The PDK used here is IHP SG13G2 with a modified .lib file: the timing, capacitance and power values were changed, while the .lef, .gds and wire RC files are unchanged. All results below are for the modified .lib, and differ from what the original PDK gives.

**src/rtl/led_seq_pkg.sv**
```systemverilog
// led_seq_pkg
//   Shared constants for the LED pattern sequencer: mode encodings, bounce
//   direction encodings, and a helper that turns clock frequency and step
//   period into a tick count.
//   No ports (package).
package led_seq_pkg;

    localparam logic [1:0] MODE_ROT_L  = 2'd0;
    localparam logic [1:0] MODE_ROT_R  = 2'd1;
    localparam logic [1:0] MODE_BOUNCE = 2'd2;
    localparam logic [1:0] MODE_BLINK  = 2'd3;

    localparam logic DIR_LEFT  = 1'b0;
    localparam logic DIR_RIGHT = 1'b1;

    // Divide before multiplying so large clock frequencies do not overflow int.
    function automatic int calc_ticks(input int clk_freq_hz, input int step_ms);
        return (clk_freq_hz / 1000) * step_ms;
    endfunction

endpackage

```
**src/rtl/led_tick_gen.sv**
```systemverilog
// led_tick_gen
//   Step-period prescaler. Counts sys_clk cycles and raises tick on the last
//   cycle of each period. The period is TICKS >> speed cycles.
// Ports
//   sys_clk  in   system clock, rising edge
//   sys_rst  in   asynchronous active-high reset
//   run      in   1: count; 0: hold counter at zero
//   clr      in   synchronous counter clear
//   speed    in   [1:0] period divider exponent
//   tick     out  high on the final cycle of the current period
module led_tick_gen #(
    parameter int TICKS = 8
) (
    input  logic       sys_clk,
    input  logic       sys_rst,
    input  logic       run,
    input  logic       clr,
    input  logic [1:0] speed,
    output logic       tick
);

    localparam int CNT_W = $clog2(TICKS);
    localparam logic [CNT_W:0] TICKS_V = (CNT_W + 1)'(TICKS);
    localparam logic [CNT_W:0] ONE_V   = (CNT_W + 1)'(1);

    logic [CNT_W-1:0] cnt;
    logic [CNT_W:0]   limit_m1;

    assign limit_m1 = (TICKS_V >> speed) - ONE_V;

    // >= rather than == so a speed increase that leaves cnt beyond the new
    // limit fires on the next cycle instead of wrapping the counter.
    assign tick = ({1'b0, cnt} >= limit_m1);

    always_ff @(posedge sys_clk or posedge sys_rst) begin
        if (sys_rst) begin
            cnt <= '0;
        end else if (!run || clr || tick) begin
            cnt <= '0;
        end else begin
            cnt <= cnt + CNT_W'(1);
        end
    end

endmodule

```
**src/rtl/led_pattern_seq.sv**
```systemverilog
// led_pattern_seq
//   LED pattern sequencer. Advances a pattern register once per step period
//   (auto mode) or on a manual step request while paused. Four pattern modes:
//   rotate left, rotate right, bounce, blink.
// Ports
//   sys_clk     in   system clock, rising edge
//   sys_rst     in   asynchronous active-high reset
//   enable      in   1: auto-step on tick; 0: paused
//   mode        in   [1:0] 0 ROT_L, 1 ROT_R, 2 BOUNCE, 3 BLINK
//   speed       in   [1:0] step period = TICKS >> speed
//   step_now    in   manual step request, honoured only while paused
//   led         out  [NUM_LEDS-1:0] pin drive, inverted when ACTIVE_LOW
//   step_pulse  out  one-cycle strobe on the edge the pattern changes
//
//   dir | meaning
//   ----+-------------------------------------------
//   L   | bounce one-hot moving toward bit NUM_LEDS-1
//   R   | bounce one-hot moving toward bit 0
module led_pattern_seq
    import led_seq_pkg::*;
#(
    parameter int NUM_LEDS    = 3,
    parameter int CLK_FREQ_HZ = 24_000_000,
    parameter int STEP_MS     = 500,
    parameter int ACTIVE_LOW  = 1
) (
    input  logic                sys_clk,
    input  logic                sys_rst,
    input  logic                enable,
    input  logic [1:0]          mode,
    input  logic [1:0]          speed,
    input  logic                step_now,
    output logic [NUM_LEDS-1:0] led,
    output logic                step_pulse
);

    localparam int TICKS = calc_ticks(CLK_FREQ_HZ, STEP_MS);
    localparam logic [NUM_LEDS-1:0] PAT_INIT = NUM_LEDS'(1);

    logic [NUM_LEDS-1:0] pat, pat_step, pat_nxt;
    logic [1:0]          mode_q, mode_nxt;
    logic                dir, dir_step, dir_nxt;
    logic                pulse_nxt;
    logic                mode_chg;
    logic                do_step;
    logic                tick;

    led_tick_gen #(
        .TICKS (TICKS)
    ) u_tick_gen (
        .sys_clk (sys_clk),
        .sys_rst (sys_rst),
        .run     (enable),
        .clr     (mode_chg),
        .speed   (speed),
        .tick    (tick)
    );

    always_ff @(posedge sys_clk or posedge sys_rst) begin
        if (sys_rst) begin
            pat        <= PAT_INIT;
            dir        <= DIR_LEFT;
            mode_q     <= MODE_ROT_L;
            step_pulse <= 1'b0;
        end else begin
            pat        <= pat_nxt;
            dir        <= dir_nxt;
            mode_q     <= mode_nxt;
            step_pulse <= pulse_nxt;
        end
    end

    always_comb begin
        mode_chg = (mode != mode_q);
        do_step  = (enable & tick) | (~enable & step_now);

        pat_step = pat;
        dir_step = dir;
        case (mode_q)
            MODE_ROT_L: pat_step = {pat[NUM_LEDS-2:0], pat[NUM_LEDS-1]};
            MODE_ROT_R: pat_step = {pat[0], pat[NUM_LEDS-1:1]};
            MODE_BOUNCE: begin
                // The end LED turns the walk around in the same step, so
                // each end is lit for exactly one step.
                if (dir == DIR_LEFT) begin
                    if (pat[NUM_LEDS-1]) begin
                        dir_step = DIR_RIGHT;
                        pat_step = pat >> 1;
                    end else begin
                        pat_step = pat << 1;
                    end
                end else begin
                    if (pat[0]) begin
                        dir_step = DIR_LEFT;
                        pat_step = pat << 1;
                    end else begin
                        pat_step = pat >> 1;
                    end
                end
            end
            MODE_BLINK: pat_step = ~pat;
            default:    pat_step = pat;
        endcase

        mode_nxt  = mode_q;
        pat_nxt   = pat;
        dir_nxt   = dir;
        pulse_nxt = 1'b0;
        if (mode_chg) begin
            mode_nxt = mode;
            pat_nxt  = (mode == MODE_BLINK) ? '1 : PAT_INIT;
            dir_nxt  = DIR_LEFT;
        end else if (do_step) begin
            pat_nxt   = pat_step;
            dir_nxt   = dir_step;
            pulse_nxt = 1'b1;
        end
    end

    assign led = (ACTIVE_LOW != 0) ? ~pat : pat;

endmodule

```
**config.mk**
```make
export PLATFORM = ihp-sg13g2
export DESIGN_NAME = led_pattern_seq
export DESIGN_NICKNAME = d
export VERILOG_FILES = /design/src/rtl/led_seq_pkg.sv /design/src/rtl/led_tick_gen.sv /design/src/rtl/led_pattern_seq.sv
export SDC_FILE = /design/constraint.sdc
export NUM_CORES = 1
export LEC_CHECK = 0
export BUFFER_PORTS_ARGS = -buffer_cell sg13g2_buf_2
export CAP_MARGIN = 0
export CORE_MARGIN = 20
export CORE_UTILIZATION = 55
export CTS_CLUSTER_DIAMETER = 80
export DETAILED_ROUTE_END_ITERATION = 8
export GPL_ROUTABILITY_DRIVEN = 0
export GPL_TIMING_DRIVEN = 0
export LIB_FILES = /design/modified/sg13g2_stdcell_typ_1p20V_25C.lib
export PLACE_DENSITY_LB_ADDON = 0.25
export SLEW_MARGIN = 20
export SYNTH_ARGS = -nofsm -noshare
export SYNTH_HDL_FRONTEND = slang
export SYNTH_SLANG_ARGS = --single-unit
```
**constraint.sdc**
```tcl
create_clock -name sys_clk -period 0.97 [get_ports sys_clk]
set_input_delay 0.0485 -clock sys_clk [delete_from_list [all_inputs] [get_ports sys_clk]]
set_output_delay 0.0485 -clock sys_clk [all_outputs]
set_load 0.02 [all_outputs]
```
**ihp-sg13g2_excerpts/config.mk**
```make
# Excerpt of ihp-sg13g2/config.mk
# A value set with ?= is a default, which the design's own settings replace.
export DONT_USE_CELLS += \
sg13g2_lgcp_1 \
sg13g2_sighold \
sg13g2_slgcp_1 \
sg13g2_dfrbp_2
export MIN_ROUTING_LAYER    ?= Metal2
export MAX_ROUTING_LAYER    ?= Metal5
```
**ihp-sg13g2_excerpts/tech.lef**
```lef
# Excerpt of ihp-sg13g2/lef/sg13g2_tech.lef
LAYER Metal2
  TYPE ROUTING ;
  DIRECTION VERTICAL ;
  PITCH 0.48 ;
  WIDTH 0.20 ;
END Metal2
LAYER Metal3
  TYPE ROUTING ;
  DIRECTION HORIZONTAL ;
  PITCH 0.42 ;
  WIDTH 0.20 ;
END Metal3
LAYER Metal4
  TYPE ROUTING ;
  DIRECTION VERTICAL ;
  PITCH 0.48 ;
  WIDTH 0.20 ;
END Metal4
LAYER Metal5
  TYPE ROUTING ;
  DIRECTION HORIZONTAL ;
  PITCH 0.42 ;
  WIDTH 0.20 ;
END Metal5
# Excerpt of ihp-sg13g2/lef/sg13g2_stdcell.lef
SITE CoreSite
  CLASS CORE ;
  SIZE 0.48 BY 3.78 ;
END CoreSite
```
**ihp-sg13g2_excerpts/setRC.tcl**
```tcl
# Excerpt of ihp-sg13g2/setRC.tcl
# kohm/um and pF/um, for estimates until the routed wires are extracted.
set_layer_rc -layer Metal2 -resistance 2.53519E-03 -capacitance 1.69121E-04
set_layer_rc -layer Metal3 -resistance 1.54329E-03 -capacitance 1.82832E-04
set_layer_rc -layer Metal4 -resistance 6.31424E-04 -capacitance 1.66454E-04
set_layer_rc -layer Metal5 -resistance 6.84051E-04 -capacitance 8.57431E-05
set_wire_rc -signal -resistance 2.07259E-03 -capacitance 1.73072E-04
set_wire_rc -clock -resistance 2.48603E-03 -capacitance 1.44812E-04
```
**ihp-sg13g2_excerpts/modified/cells.lib**
```liberty
/* Modified .lib (not the original IHP SG13G2 values) */
/* An excerpt, not the whole library; the values are the modified ones that the flow read. It holds,
   for a selection of cell families, the type with the most instances after synthesis (run 1). Some
   cells of the worst setup path after layout (run 1) are included. Some of that path's arcs have
   their delay table, with only the index points near the path's slews and loads. Of an arc's
   conditions, only those that set its delay on the path are kept. The other tables are samples, cut
   to their first index points. Everything else is left out. */
/* /design/modified/sg13g2_stdcell_typ_1p20V_25C.lib (modified) */
library (sg13g2_stdcell_typ_1p20V_25C) {
  delay_model : table_lookup;
  capacitive_load_unit (1,pf);
  leakage_power_unit : "1pW";
  time_unit : "1ns";
  voltage_unit : "1V";
  input_threshold_pct_fall : 50;
  input_threshold_pct_rise : 50;
  nom_voltage : 1.2;
  output_threshold_pct_fall : 50;
  output_threshold_pct_rise : 50;
  slew_lower_threshold_pct_fall : 20;
  slew_lower_threshold_pct_rise : 20;
  slew_upper_threshold_pct_fall : 80;
  slew_upper_threshold_pct_rise : 80;
  power_lut_template (POWER_7x7ds1) {
    variable_1 : input_transition_time;
    variable_2 : total_output_net_capacitance;
  }
  lu_table_template (TIMING_DELAY_7x7ds1) {
    variable_1 : input_net_transition;
    variable_2 : total_output_net_capacitance;
  }
  power_lut_template (passive_POWER_7x1ds1) {
    variable_1 : input_transition_time;
  }
  cell (sg13g2_a21o_2) {
    area : 14.5152;
    pin (X) {
      direction : "output";
      function : "((A1*A2)+B1)";
      timing () {
        related_pin : "A1";
        timing_sense : positive_unate;
        timing_type : combinational;
        when : "!B1";
        cell_rise (TIMING_DELAY_7x7ds1) {
          index_1 ("0.0186, 0.0966");
          index_2 ("0.001, 0.0468");
          values ( \
            "0.0673709, 0.127719", \
            "0.0967286, 0.157536" \
          );
        }
      }
    }
    pin (A1) {
      direction : "input";
      capacitance : 0.00298569;
    }
    pin (A2) {
      direction : "input";
      capacitance : 0.00297915;
    }
    pin (B1) {
      direction : "input";
      capacitance : 0.00283099;
    }
  }
  cell (sg13g2_a21oi_1) {
    area : 9.072;
    cell_leakage_power : 165.992;
    pin (Y) {
      direction : "output";
      function : "!((A1*A2)+B1)";
    }
    pin (A1) {
      direction : "input";
      capacitance : 0.00310434;
    }
    pin (A2) {
      direction : "input";
      capacitance : 0.00314097;
    }
    pin (B1) {
      direction : "input";
      capacitance : 0.00296464;
    }
  }
  cell (sg13g2_and2_1) {
    area : 9.072;
    cell_leakage_power : 125.225;
    pin (X) {
      direction : "output";
      function : "(A*B)";
      timing () {
        related_pin : "A";
        timing_sense : positive_unate;
        timing_type : combinational;
        cell_rise (TIMING_DELAY_7x7ds1) {
          index_1 ("0.0186, 0.0966");
          index_2 ("0.001, 0.0234");
          values ( \
            "0.0503861, 0.102662", \
            "0.0748503, 0.127866" \
          );
        }
      }
    }
    pin (A) {
      direction : "input";
      capacitance : 0.00233916;
    }
    pin (B) {
      direction : "input";
      capacitance : 0.00233323;
    }
  }
  cell (sg13g2_buf_1) {
    area : 7.2576;
    cell_leakage_power : 115.833;
    pin (X) {
      direction : "output";
      function : "A";
    }
    pin (A) {
      direction : "input";
      capacitance : 0.00183335;
    }
  }
  cell (sg13g2_buf_2) {
    area : 9.072;
    pin (X) {
      direction : "output";
      function : "A";
      timing () {
        related_pin : "A";
        timing_sense : positive_unate;
        timing_type : combinational;
        cell_rise (TIMING_DELAY_7x7ds1) {
          index_1 ("0.0186, 0.0966, 0.174");
          index_2 ("0.001, 0.0468");
          values ( \
            "0.0504615, 0.113582", \
            "0.0841576, 0.148251", \
            "0.10596, 0.171386" \
          );
        }
      }
    }
    pin (A) {
      direction : "input";
      capacitance : 0.0021216;
    }
  }
  cell (sg13g2_dfrbpq_1) {
    area : 48.9888;
    cell_leakage_power : 454.359;
    pin (Q) {
      direction : "output";
      function : "IQ";
    }
    pin (CLK) {
      direction : "input";
      capacitance : 0.00271429;
      internal_power () {
        rise_power (passive_POWER_7x1ds1) {
          index_1 ("0.0186, 0.0966, 0.174");
          values ( \
            "0.0113782, 0.0109803, 0.0110075" \
          );
        }
      }
    }
    pin (D) {
      direction : "input";
      capacitance : 0.00139123;
    }
    pin (RESET_B) {
      direction : "input";
      capacitance : 0.00498493;
    }
    ff (IQ,IQN) {
      clear : "RESET_B'";
      clocked_on : "CLK";
      next_state : "D";
    }
  }
  cell (sg13g2_dfrbpq_2) {
    area : 50.8032;
    pin (Q) {
      direction : "output";
      function : "IQ";
      timing () {
        related_pin : "CLK";
        timing_sense : non_unate;
        timing_type : rising_edge;
        cell_fall (TIMING_DELAY_7x7ds1) {
          index_1 ("0.0186, 0.0966");
          index_2 ("0.001, 0.0468, 0.078");
          values ( \
            "0.113421, 0.155835, 0.179675", \
            "0.138974, 0.181338, 0.205204" \
          );
        }
      }
    }
    pin (CLK) {
      direction : "input";
      capacitance : 0.00272348;
    }
    pin (D) {
      direction : "input";
      capacitance : 0.00139481;
    }
    pin (RESET_B) {
      direction : "input";
      capacitance : 0.00502811;
    }
    ff (IQ,IQN) {
      clear : "RESET_B'";
      clocked_on : "CLK";
      next_state : "D";
    }
  }
  cell (sg13g2_inv_1) {
    area : 5.4432;
    cell_leakage_power : 54.8128;
    pin (Y) {
      direction : "output";
      function : "!(A)";
      timing () {
        related_pin : "A";
        timing_sense : negative_unate;
        timing_type : combinational;
        cell_rise (TIMING_DELAY_7x7ds1) {
          index_1 ("0.0186, 0.0966, 0.174");
          index_2 ("0.001, 0.0234");
          values ( \
            "0.020976, 0.0865948", \
            "0.0406301, 0.129927", \
            "0.0504485, 0.164251" \
          );
        }
      }
    }
    pin (A) {
      direction : "input";
      capacitance : 0.00217926;
    }
  }
  cell (sg13g2_mux2_1) {
    area : 18.144;
    cell_leakage_power : 184.754;
    pin (X) {
      direction : "output";
      function : "(!S*A0)+(S*A1)";
      timing () {
        related_pin : "S";
        timing_sense : negative_unate;
        timing_type : combinational;
        when : "(A0 * !A1)";
        cell_fall (TIMING_DELAY_7x7ds1) {
          index_1 ("0.0186, 0.0966");
          index_2 ("0.001, 0.0234, 0.039");
          values ( \
            "0.121974, 0.180122, 0.211914", \
            "0.151353, 0.209437, 0.241336" \
          );
        }
      }
    }
    pin (A0) {
      direction : "input";
      capacitance : 0.00216883;
    }
    pin (A1) {
      direction : "input";
      capacitance : 0.00225;
    }
    pin (S) {
      direction : "input";
      capacitance : 0.00393924;
    }
  }
  cell (sg13g2_nand3_1) {
    area : 9.072;
    cell_leakage_power : 102.878;
    pin (Y) {
      direction : "output";
      function : "!(A*B*C)";
      timing () {
        related_pin : "A";
        timing_sense : negative_unate;
        timing_type : combinational;
        cell_rise (TIMING_DELAY_7x7ds1) {
          index_1 ("0.0186, 0.0966, 0.174");
          index_2 ("0.001, 0.0234");
          values ( \
            "0.0158835, 0.0554201", \
            "0.0305624, 0.0820682", \
            "0.0378464, 0.103244" \
          );
        }
      }
    }
    pin (A) {
      direction : "input";
      capacitance : 0.00316775;
    }
    pin (B) {
      direction : "input";
      capacitance : 0.00331044;
    }
    pin (C) {
      direction : "input";
      capacitance : 0.00327709;
    }
  }
  cell (sg13g2_nor2_1) {
    area : 7.2576;
    cell_leakage_power : 124.385;
    pin (Y) {
      direction : "output";
      function : "!(A+B)";
      timing () {
        related_pin : "B";
        timing_sense : negative_unate;
        timing_type : combinational;
        cell_fall (TIMING_DELAY_7x7ds1) {
          index_1 ("0.0186, 0.0966, 0.174");
          index_2 ("0.001, 0.0234");
          values ( \
            "0.0168928, 0.0567803", \
            "0.0332613, 0.0922314", \
            "0.0419986, 0.118701" \
          );
        }
      }
      internal_power () {
        related_pin : "B";
        rise_power (POWER_7x7ds1) {
          index_1 ("0.0186, 0.0966");
          index_2 ("0.001, 0.0234");
          values ( \
            "0.00197527, 0.00234472", \
            "0.0019015, 0.00212074" \
          );
        }
      }
    }
    pin (A) {
      direction : "input";
      capacitance : 0.00340556;
    }
    pin (B) {
      direction : "input";
      capacitance : 0.00326935;
    }
  }
  cell (sg13g2_o21ai_1) {
    area : 9.072;
    cell_leakage_power : 116.509;
    pin (Y) {
      direction : "output";
      function : "!((A1+A2)*B1)";
      timing () {
        related_pin : "A1";
        timing_sense : negative_unate;
        timing_type : combinational;
        cell_rise (TIMING_DELAY_7x7ds1) {
          index_1 ("0.0186, 0.0966, 0.174");
          index_2 ("0.001, 0.0234");
          values ( \
            "0.0481259, 0.161011", \
            "0.0686508, 0.184343", \
            "0.0819965, 0.204311" \
          );
        }
      }
    }
    pin (A1) {
      direction : "input";
      capacitance : 0.00333783;
    }
    pin (A2) {
      direction : "input";
      capacitance : 0.00330719;
    }
    pin (B1) {
      direction : "input";
      capacitance : 0.00317753;
    }
  }
  cell (sg13g2_or4_1) {
    area : 14.5152;
    cell_leakage_power : 111.698;
    pin (X) {
      direction : "output";
      function : "(A+B+C+D)";
      timing () {
        related_pin : "A";
        timing_sense : positive_unate;
        timing_type : combinational;
        cell_rise (TIMING_DELAY_7x7ds1) {
          index_1 ("0.0186, 0.0966");
          index_2 ("0.001, 0.0234, 0.039");
          values ( \
            "0.0547155, 0.111125, 0.146915", \
            "0.0896103, 0.145896, 0.181698" \
          );
        }
      }
    }
    pin (A) {
      direction : "input";
      capacitance : 0.00196677;
    }
    pin (B) {
      direction : "input";
      capacitance : 0.00189783;
    }
    pin (C) {
      direction : "input";
      capacitance : 0.00187294;
    }
    pin (D) {
      direction : "input";
      capacitance : 0.00181054;
    }
  }
  cell (sg13g2_xnor2_1) {
    area : 14.5152;
    cell_leakage_power : 251.249;
    pin (Y) {
      direction : "output";
      function : "!(A^B)";
      internal_power () {
        related_pin : "B";
        rise_power (POWER_7x7ds1) {
          index_1 ("0.0186, 0.0966, 0.174");
          index_2 ("0.001, 0.0234");
          values ( \
            "0.00851149, 0.00847611", \
            "0.00815069, 0.00831938", \
            "0.00815666, 0.00833429" \
          );
        }
      }
    }
    pin (A) {
      direction : "input";
      capacitance : 0.00612775;
    }
    pin (B) {
      direction : "input";
      capacitance : 0.00554626;
    }
  }
  cell (sg13g2_xor2_1) {
    area : 14.5152;
    pin (X) {
      direction : "output";
      function : "(A^B)";
      timing () {
        related_pin : "B";
        timing_sense : positive_unate;
        timing_type : combinational;
        when : "!A";
        cell_fall (TIMING_DELAY_7x7ds1) {
          index_1 ("0.0186, 0.0966");
          index_2 ("0.001, 0.0234");
          values ( \
            "0.0647716, 0.113501", \
            "0.0897424, 0.139627" \
          );
        }
      }
    }
    pin (A) {
      direction : "input";
      capacitance : 0.00626234;
    }
    pin (B) {
      direction : "input";
      capacitance : 0.00559781;
    }
  }
}
```
The following results are with the modified .lib, not the original.
# Use of the excerpt's cells after synthesis (run 1)
# synth_cell_usage
cell	n	area_um2
dfrbpq_1	31	1518.7
nor2_1	21	152.4
nand3_1	15	136.1
xnor2_1	14	203.2
inv_1	13	70.8
a21oi_1	12	108.9
xor2_1	11	159.7
o21ai_1	11	99.8
buf_1	11	79.8
and2_1	6	54.4
mux2_1	4	72.6
buf_2	4	36.3
a21o_2	1	14.5
or4_1	1	14.5
other types (19)	93	1083.0
total	248	3804.6

# Worst setup path after layout (run 1), arc by arc
# Loads are pin plus wire capacitance. Wire resistance can move a delay away from a plain table lookup.
# layout_launch
path_type	flip-flop to flip-flop
launch_clk_at_ns	0.1829
# layout_arcs
cell	arc	edges	wire_delay_in_ns	input_transition_ns	fanout	load_pF	arc_delay_ns
dfrbpq_2	CLK to Q	rise to fall	0.0000	0.0322	3	0.0215	0.1366
xor2_1	B to X	fall to fall	0.0005	0.0311	1	0.0049	0.0772
a22oi_1	B1 to Y	fall to rise	0.0000	0.0407	2	0.0065	0.0768
mux2_1	A0 to X	rise to rise	0.0000	0.0732	2	0.0114	0.1184
nor2_1	B to Y	rise to fall	0.0000	0.0539	1	0.0041	0.0310
a221oi_1	B1 to Y	fall to rise	0.0000	0.0274	2	0.0089	0.1320
buf_2	A to X	rise to rise	0.0001	0.1354	3	0.0148	0.1146
a21o_2	A1 to X	rise to rise	0.0001	0.0400	4	0.0171	0.0966
mux2_1	S to X	rise to fall	0.0002	0.0395	1	0.0031	0.1354
# layout_path_end
arrival_ns	1.1024
required_time_ns	1.0770
slack_ns	-0.0254

The following results are with the modified .lib, not the original.
==> impl_metrics.ini, run 1 <==
[sta]
slew_viol_final = 0
fmax_mhz = 1000
final-setup-viol-count = 21
drv_fanout = 0
slew_headroom_pct = 91.3
period_minus_slack_ns = 0.995
period_share_pct = 103
setup_ws_ns = -0.0254
finalHoldViolations = 0
worst_pin_slew_ns = 0.217
finalClockSkew_ns = 0.00385
holdWs_ns = 0.0974
rsz0062_at_grt = yes

[placed_design]
hpwl_um = 4340
dp_cells = 269
place_ws_ns = -0.476
io_buffers = 10
placed_area_um2 = 3980

[floorplan]
die_y_um = 123
dieWidth_um = 123
dieArea_um2 = 15200
placementRows = 21
fp.coreArea_um2 = 6550
nWellTaps = 0
ios = 12
initial_core_util_pct = 58.1

[power]
power_density_nw_per_um2 = 601
vdd_drop_max_mv = 4.23
p_leak_nw = 165

[setup_path]
critPathLaunchType = register
r2r.worst_path.cells = 8
max_stage_delay_ns = 0.14
crit_path_cell_trace = xor2_1 > a22oi_1 > mux2_1 > nor2_1 > a221oi_1 > buf_2 > a21o_2 > mux2_1
timing.critical_path.mode_cell = mux2_1
worst_setup_path_end_kind = register
reg2reg_from = u_tick_gen.cnt[23]
r2r_end = pat[0]
critPathRequiredTime_ns = 1.08
crit_fanout = 4
arrival_ns = 1.10
r2r_slack_ns = -0.03
cp_slowest_cell = dfrbpq_2
critPathKind = register to register

[clock_tree]
cts.sinks = 31
cts_buffer_depth = 2
clkLatencyLatePin_ns = 0.18
htreeDepth = 3
cts_tree = built
cts_made_buffers = 9
clkTransAtPathRegs_ns = 0.03
cts_root_buffer = buf_4

[cells_and_area]
n_antenna_cell = 0
postLayoutCoreUtil_pct = 68.7
drive_gt1_share_pct = 29.8
syn_to_final_growth_pct = 18.4
final_cells = 295
final_nets = 304
finalInstanceArea_um2 = 4510

[detailed_routing]
routedWlPerCell_um = 21.3
route.detailed.drc = 0
first_pass_iters = 4
dr_total_vias = 1815
viasPerCell = 6.15
postRouteWirelength_um = 6290
drtAntennaViolNets = 0
dr.first_iter.drc_count = 92

[synthesis]
syn-cell-area_um2 = 3800
synth.distinct_cells = 33
avgSynthCellArea_um2 = 15.3
synth_flop_cell = dfrbpq_1
synth_xor_area_share_pct = 9.54
ys_warn_count = 1
ys_ff_latch = 31
synthCells = 248
yosys-mux-area-fraction_pct = 1.91
yosysSeqAreaShare_pct = 39.9
synth_compound_gate_area_share_pct = 12.0
synth_comb_area_leader = simple AND/OR/NAND/NOR gates
synth_nets = 256
synthSimpleGateAreaFrac_pct = 27.6

[min_path]
hold_depth = 4
min_from = step_now
worst_hold_path_type = input pin to register
hold_path_end = pat[1]

[job]
maxCapViolations = 0

[global_routing]
grt_max_degree = 9
grt_pass1_wl_um = 10200
grtUsageTotal_pct = 5.87
grt_pass1_vias = 1797
antenna_found_initial = 0
globalRouteOverflowTotal = 0

[status]
outcome = finished with violations
violations = negative setup slack
==> routing by layer <==
metal | global-route usage (%) | vias up | wire (µm)
Metal5 | 0 | - | 0
Metal4 | 0.154 | 0 | 249
Metal2 | 16.1 | 815 | 3560
Metal1 | - | 958 | -
Metal3 | 8.30 | 42 | 2490
==> layout make-up <==
class | instances | area, µm²
Inverter | 13 | 72.6
Buffer | 12 | 218
Timing Repair Buffer | 46 | 508
Clock buffer | 10 | 145
Multi-Input combinational cell | 183 | 2030
Fill cell | 319 | 2050
Sequential cell | 31 | 1530
==> repair_timing <==
item	CTS	global route
hold endpoints to repair	2	0
pin swaps	15	16
setup endpoints to repair	29	29
gates cloned	0	0
resized for setup	29	14
hold buffers	2	0
setup buffers	18	5
==> cells by family (layout without fill, tap and decap cells) <==
family	after synthesis	after routing
and+or+nand+nor	112	112
AOI/OAI and AO/OA	42	42
buffers and inverters	34	81
DFF	31	31
xor gates and xnor gates	25	25
muxes	4	4
==> cells in the mapped netlist, types with 2 or more instances <==
cell       n  share of area (%)
a21o_1     6                2.0
xnor2_1   14                5.3
nand3_1   15                3.6
dfrbpq_1  31                 40
nand2_1   15                2.9
nor2b_1    4               0.95
o21ai_1   11                2.6
nor2b_2    2               0.67
a21oi_1   12                2.9
nor2_2    20                5.7
nor4_1     5                1.4
buf_16     2                2.4
buf_2      4               0.95
xor2_1    11                4.2
buf_1     11                2.1
buf_4      3                1.1
inv_1     13                1.9
a221oi_1   7                2.7
and2_1     6                1.4
nor2_1    21                4.0
nand4_1    7                2.0
a22oi_1    5                1.4
nor3_1     4               0.95
mux2_1     4                1.9
and4_1     3                1.1
nand2b_1   5                1.2
==> stage by stage <==
step	power (mW)	setup TNS, ns
floorplan	2.00	0
global placement	2.05	-3.58
detailed placement	2.06	-10.21
CTS	2.70	0
global route	2.79	-2.02
finish	2.71	-0.319
==> worst max path at each step <==
stage / start / to / slack (ns) / cells past startpoint
detailed placement: speed[1] / u_tick_gen.cnt[18] / -0.48 / 13
CTS: u_tick_gen.cnt[23] / u_tick_gen.cnt[15] / 0.0009 / 10
finish: u_tick_gen.cnt[23] / pat[0] / -0.03 / 8
floorplan: u_tick_gen.cnt[23] / pat[0] / 0.003 / 7
global route: u_tick_gen.cnt[23] / u_tick_gen.cnt[10] / -0.1 / 10
global placement: u_tick_gen.cnt[0] / u_tick_gen.cnt[22] / -0.20 / 7
==> placed cells by master, fill, tap and decap left out, types with 7 or more instances in the layout <==
cell and instances:
nand3_1 15, a221oi_1 7, nor2_1 18, inv_1 12
dfrbpq_1 23, nand4_1 7, o21ai_1 11, xnor2_1 14
buf_2 17, buf_4 13, a21oi_1 9, dfrbpq_2 8
nand2_1 12, xor2_1 11, buf_1 27, nor2_2 23
==> worst max-delay path: cells and delay by family, from the launching register on <==
kind	cells	cell delay, ns
XOR/XNOR	1	0.08
AO/OA/AOI/OAI	3	0.31
buffers and inverters	1	0.11
AND/OR/NAND/NOR	1	0.03
flip-flops	1	0.14
multiplexers	2	0.26
==> registers in the layout, indices dropped and copies added, names as in the netlist <==
register        cells
step_pulse          1
mode_q              2
pat                 3
dir                 1
u_tick_gen.cnt     24
==> power breakdown <==
group | internal [mW] | switching (mW) | total (mW)
Clock | 0.323 | 0.282 | 0.605
Combinational | 0.128 | 0.149 | 0.277
Sequential | 1.81 | 0.0126 | 1.82
Total | 2.26 | 0.444 | 2.71
Note: power is estimated with default switching activity, not from simulation.
==> run 2: changes to the inputs <==
Clock period 0.97 ns to 0.8 ns, I/O delays scaled along.
The following results are with the modified .lib, not the original.
==> run 2 against run 1 <==
Against the previous run:
- the flow still finishes with violations (negative setup slack)
- cell count increased by 3.4%
- fmax increased by 0.39%
- wire length increased by 2.8%
- critical path type unchanged
- largest cell class unchanged
- highest routed layer unchanged
==> impl_metrics.ini, run 2 (synthesis gave the netlist of run 1 again) <==
[setup_path]
r2r_slack_ns = -0.19
critPathLaunchType = register
cp_slowest_cell = dfrbpq_2
reg2reg_from = u_tick_gen.cnt[23]
crit_path_cell_trace = xor2_1 > a22oi_1 > mux2_1 > buf_1 > nor3_2 > o21ai_1 > buf_2 > a21o_2 > a221oi_1
crit_fanout = 4
worst_setup_path_end_kind = register
endpoint = pat[2]
r2r.worst_path.cells = 9
critPathKind = register to register
critPathLaunch = u_tick_gen.cnt[23]
critPathRequiredTime_ns = 0.90
max_stage_delay_ns = 0.14
r2r_end = pat[2]
arrival_ns = 1.09

[placed_design]
place_ws_ns = -0.622
hpwl_um = 4400
io_buffers = 10
dp_cells = 269

[floorplan]
die_y_um = 123
fp.coreArea_um2 = 6550
nWellTaps = 0
dieWidth_um = 123
initial_core_util_pct = 58.1
dieArea_um2 = 15200
ios = 12
placementRows = 21

[detailed_routing]
drtAntennaViolNets = 0
routedWlPerCell_um = 21.2
route.detailed.drc = 0
dr.first_iter.drc_count = 101
postRouteWirelength_um = 6470
viasPerCell = 6.12
dr_total_vias = 1867
first_pass_iters = 4

[global_routing]
grt_max_degree = 9
grt_pass1_wl_um = 10500
antenna_found_initial = 0
grt_use_metal3_pct = 8.64
globalRouteOverflowTotal = 0
grtUsageTotal_pct = 6.09
use_metal2_pct = 16.8
grt_busiest_layer = Metal2
grt_pass1_vias = 1826
grtUsagemetal4_pct = 0

[power]
p_leak_nw = 159
power_density_nw_per_um2 = 739
vdd_drop_max_mv = 6.82

[cells_and_area]
postLayoutCoreUtil_pct = 69.7
layout_common_cells = 38 x buf_1, 24 x nor2_2, 18 x buf_2
final_nets = 308
final_common_cell = buf_1
final_cells = 305
reg.largest.list = u_tick_gen.cnt x24, pat x3, mode_q x2
n_antenna_cell = 0
drive_gt1_share_pct = 31.1
top_register = u_tick_gen.cnt
largest_register_ffs = 24
syn_to_final_growth_pct = 20.1

[sta]
fin_tns_setup_ns = -4.54
rsz0062_at_grt = yes
final-setup-viol-count = 29
worst_pin_slew_ns = 0.199
setup_ws_ns = -0.192
period_share_pct = 124
finalClockSkew_ns = 0.00400
slew_headroom_pct = 92.1
slew_viol_final = 0
period_minus_slack_ns = 0.992
finalHoldViolations = 0
fmax_mhz = 1010
drv_fanout = 0

[clock_tree]
cts_made_buffers = 9
cts_tree = built
clkLatencyLatePin_ns = 0.19
htreeDepth = 3
cts.sinks = 31
clkTransAtPathRegs_ns = 0.03
cts_root_buffer = buf_4
cts_buffer_depth = 2

[job]
maxCapViolations = 0

[status]
outcome = finished with violations
violations = negative setup slack

[min_path]
hold_depth = 3
worst_hold_path_type = input pin to register
[run 2: cell types whose count changed in the layout (fill, tap and decap cells not counted), sizes merged]
cell / delta
buf: +10
[run 2: timing repair]
| action | in CTS | in global routing |
|---|---|---|
| endpoints found under the setup margin | 29 | 29 |
| pin swaps | 34 | 5 |
| hold buffers | 2 | 0 |
| setup buffers | 26 | 1 |
| hold endpoints to repair | 2 | 0 |
| gates resized for setup | 44 | 2 |
[run 2: where the power goes]
group | switching [mW] | total (mW) | internal [mW]
sequential | 0.0131 | 2.21 | 2.20
clock | 0.372 | 0.836 | 0.464
combinational | 0.181 | 0.330 | 0.149
total | 0.566 | 3.38 | 2.81
[run 2: cell type report]
cell class                 count  area, µm²
multi-input combinational    183       2030
inverter                      13       76.2
buffer                        12        210
fill                         329       1980
sequential                    31       1540
timing repair buffer          50        523
clock buffer                  16        189
[run 2: through the flow]
step	hold WS, ns	total power, mW	instance area (µm²)
floorplan	0.106	2.43	3850
global placement	0.179	2.49	3940
detailed placement	0.181	2.50	4020
CTS	0.0313	3.40	4550
global route	0.0357	3.51	4570
finish	0.0433	3.38	4570
[run 2: worst max-delay path: cells and delay by family (launching register included)]
kind                   cells  cell delay (ns)
flip-flops                 1             0.14
AO/OA/AOI/OAI              4             0.33
multiplexers               1             0.12
buffers and inverters      2             0.15
AND/OR/NAND/NOR            1             0.06
XOR/XNOR                   1             0.08
[run 2: worst min-delay path by stage]
stage / startpoint / end / slack [ns]
after floorplan: mode[0] / mode_q[0] / 0.11
after global placement: mode[0] / mode_q[0] / 0.18
after detailed placement: mode[0] / mode_q[0] / 0.18
after CTS: mode[1] / pat[1] / 0.03
after global routing: mode[1] / pat[1] / 0.04
final: mode[1] / pat[1] / 0.04
[run 2: per-layer routing]
layer	vias to the layer above	wire length [µm]
Metal1	968	-
Metal2	833	3520
Metal3	66	2580
Metal4	0	374
Metal5	-	0
==> run 3: changes to the inputs <==
Settings changed: ABC_AREA set to 1, CORE_UTILIZATION 55 to 54, RECOVER_POWER set to 100.
The following results are with the modified .lib, not the original.
==> run 3 against run 2 <==
Against the previous run:
- the flow still finishes with violations (negative setup slack)
- sequential share of layout area increased by 0.36 points
- non-clock buffer count unchanged
- worst hold slack got worse by 0.0076 ns
- die area decreased by 6.0%
- total power decreased by 0.26%
- fmax decreased by 11%
- wire length increased by 5.7%
- synthesized area decreased by 11%
- cell count increased by 12%
- critical path type unchanged
- highest routed layer unchanged
==> impl_metrics.ini, run 3 <==
[status]
outcome = finished with violations
violations = negative setup slack

[setup_path]
worst_setup_path_end_kind = register
critPathKind = register to register
crit_fanout = 6
cp_slowest_cell = dfrbpq_2
r2r_slack_ns = -0.31
crit_path_cell_trace = nand3_1 > nor3_2 > nand3_1 > nor2_2 > nand4_1 > nor2_2 > nand4_1 > nor2_2 > inv_2 > o21ai_1 > nand2_1 > nor2_2
critPathRequiredTime_ns = 0.91
timing.critical_path.mode_cell = nor2_2
arrival_ns = 1.22
max_stage_delay_ns = 0.13
r2r.worst_path.cells = 12
critPathLaunchType = register
reg2reg_from = u_tick_gen.cnt[1]
r2r_end = u_tick_gen.cnt[21]

[global_routing]
globalRouteOverflowTotal = 0
grt_pass1_wl_um = 11400
antenna_found_initial = 0
grt_max_degree = 9
grt_pass1_vias = 1929
grtUsageTotal_pct = 7.13

[sta]
fmax_mhz = 898
rsz0062_at_grt = yes
finalClockSkew_ns = 0.00780
finalHoldViolations = 0
drv_fanout = 0
setup_ws_ns = -0.313
period_minus_slack_ns = 1.11
worst_pin_slew_ns = 0.213
slew_viol_final = 0
fin_tns_setup_ns = -7.04
slew_headroom_pct = 91.5
period_share_pct = 139
holdWs_ns = 0.0357
final-setup-viol-count = 29

[floorplan]
dieArea_um2 = 14300
die_y_um = 119
initial_core_util_pct = 56.8
nWellTaps = 0
dieWidth_um = 119
fp.coreArea_um2 = 5990
ios = 12
placementRows = 20

[power]
p_switching_uw = 579
power_density_nw_per_um2 = 750
total_power_mw = 3.37
netSwitchingFraction_pct = 17.2
p_leak_nw = 131
combPwrFrac_pct = 9.1
seq_power_share_pct = 65.8
cellInternalPower_mw = 2.79
clock_power_share_pct = 25.0
vdd_drop_max_mv = 9.58

[cells_and_area]
postLayoutCoreUtil_pct = 75.0
layout_common_cells = 50 x nand2_1, 47 x buf_1, 40 x inv_1
drive_gt1_share_pct = 29.2
reg.largest.list = u_tick_gen.cnt x24, pat x3, mode_q x2
n_antenna_cell = 0
final_nets = 345
final_common_cell = nand2_1
syn_to_final_growth_pct = 31.9
largest_register_ffs = 24
finalInstanceArea_um2 = 4490
top_register = u_tick_gen.cnt
final_cells = 342

[clock_tree]
clkLatencyLatePin_ns = 0.19
cts_root_buffer = buf_4
clkTransAtPathRegs_ns = 0.04
cts.sinks = 31
cts_buffer_depth = 2
htreeDepth = 3
cts_tree = built
cts_made_buffers = 9

[placed_design]
io_buffers = 9
hpwl_um = 4160
place_ws_ns = -0.553
dp_cells = 287
placed_area_um2 = 3720

[synthesis]
avgSynthCellArea_um2 = 12.6
synthCells = 271
yosys-mux-area-fraction_pct = 0
synth_flop_cell = dfrbpq_1
ys_ff_latch = 31
ys_top_cells_by_area = dfrbpq_1 45%, nand2_1 15%, inv_1 8.3%
synth_common_cells = 72 x nand2_1, 52 x inv_1, 31 x dfrbpq_1, 27 x nor2_1, 19 x o21ai_1
yosysMostFrequentCell = nand2_1
yosysSeqAreaShare_pct = 44.6
synth_nets = 279
synth_top_cell_area_share_pct = 44.6
syn-cell-area_um2 = 3400
synth_comb_area_leader = simple AND/OR/NAND/NOR gates
synth_xor_area_share_pct = 1.71
synth_compound_gate_area_share_pct = 9.65
synthSimpleGateAreaFrac_pct = 33.9
synth_top_area_cell = dfrbpq_1
ys_warn_count = 1
synth.distinct_cells = 25

[detailed_routing]
dr_wl_metal4_um = 353
drt-metal2-wl_um = 3830
route.metal3.wl_um = 2650
dr_total_vias = 1961
drtAntennaViolNets = 0
first_pass_iters = 4
dr.first_iter.drc_count = 121
routedWlPerCell_um = 20.0
route.detailed.drc = 0
postRouteWirelength_um = 6840
viasPerCell = 5.73

[min_path]
min_from = step_now
hold_path_end = step_pulse
worst_hold_path_type = input pin to register
hold_depth = 4

[job]
maxCapViolations = 0
==> run 3: area by class of cell <==
| class | count | area (µm²) |
|---|---|---|
| Multi-Input combinational cell | 180 | 1740 |
| Sequential cell | 31 | 1530 |
| Fill cell | 272 | 1500 |
| Timing Repair Buffer | 57 | 613 |
| Inverter | 53 | 327 |
| Clock buffer | 16 | 189 |
| Buffer | 5 | 88.9 |
==> run 3: worst max-delay path: cells and delay by family (launching register included) <==
family | cells | cell delay (ns)
compound gates | 1 | 0.08
buf+inv | 1 | 0.04
flops | 1 | 0.13
simple gates | 10 | 0.77
==> run 3: timing repair <==
action	CTS	global route
setup buffers	35	14
gates resized for setup	41	32
pin swaps	15	16
hold buffers	2	0
setup endpoints to repair	29	29
endpoints found under the hold margin	2	0
==> run 3: kinds of logic after synthesis <==
kind of cell	Yosys count
and+or+nand+nor	143
AOI/OAI and AO/OA	33
DFF	31
buffers and inverters	60
xor gates and xnor gates	4
==> run 3: per-layer routing <==
layer / global-route usage (%) / part of all wire (%) / up-vias
Metal4: 0.407 / 5.2 / 0
Metal2: 19.1 / 56 / 883
Metal1: - / - / 1008
Metal5: 0 / 0 / -
Metal3: 10.2 / 39 / 70
==> run 3: worst max-delay path by stage <==
stage,slack (ns),endpoint,from
4_1_cts,-0.32,u_tick_gen.cnt[22],u_tick_gen.cnt[2]
3_3_place_gp,-0.54,u_tick_gen.cnt[22],u_tick_gen.cnt[2]
5_1_grt,-0.42,u_tick_gen.cnt[21],u_tick_gen.cnt[1]
2_1_floorplan,-0.32,u_tick_gen.cnt[21],u_tick_gen.cnt[2]
3_5_place_dp,-0.55,u_tick_gen.cnt[22],u_tick_gen.cnt[2]
6_report,-0.31,u_tick_gen.cnt[21],u_tick_gen.cnt[1]
==> run 3: power groups by stage <==
stage / Clock (mW) / Combinational [mW] / Sequential [mW]
after floorplan: 0 / 0.181 / 2.24
after global placement: 0 / 0.244 / 2.24
after detailed placement: 0 / 0.256 / 2.24
after CTS: 0.853 / 0.335 / 2.21
after global routing: 0.931 / 0.337 / 2.22
final: 0.843 / 0.308 / 2.22
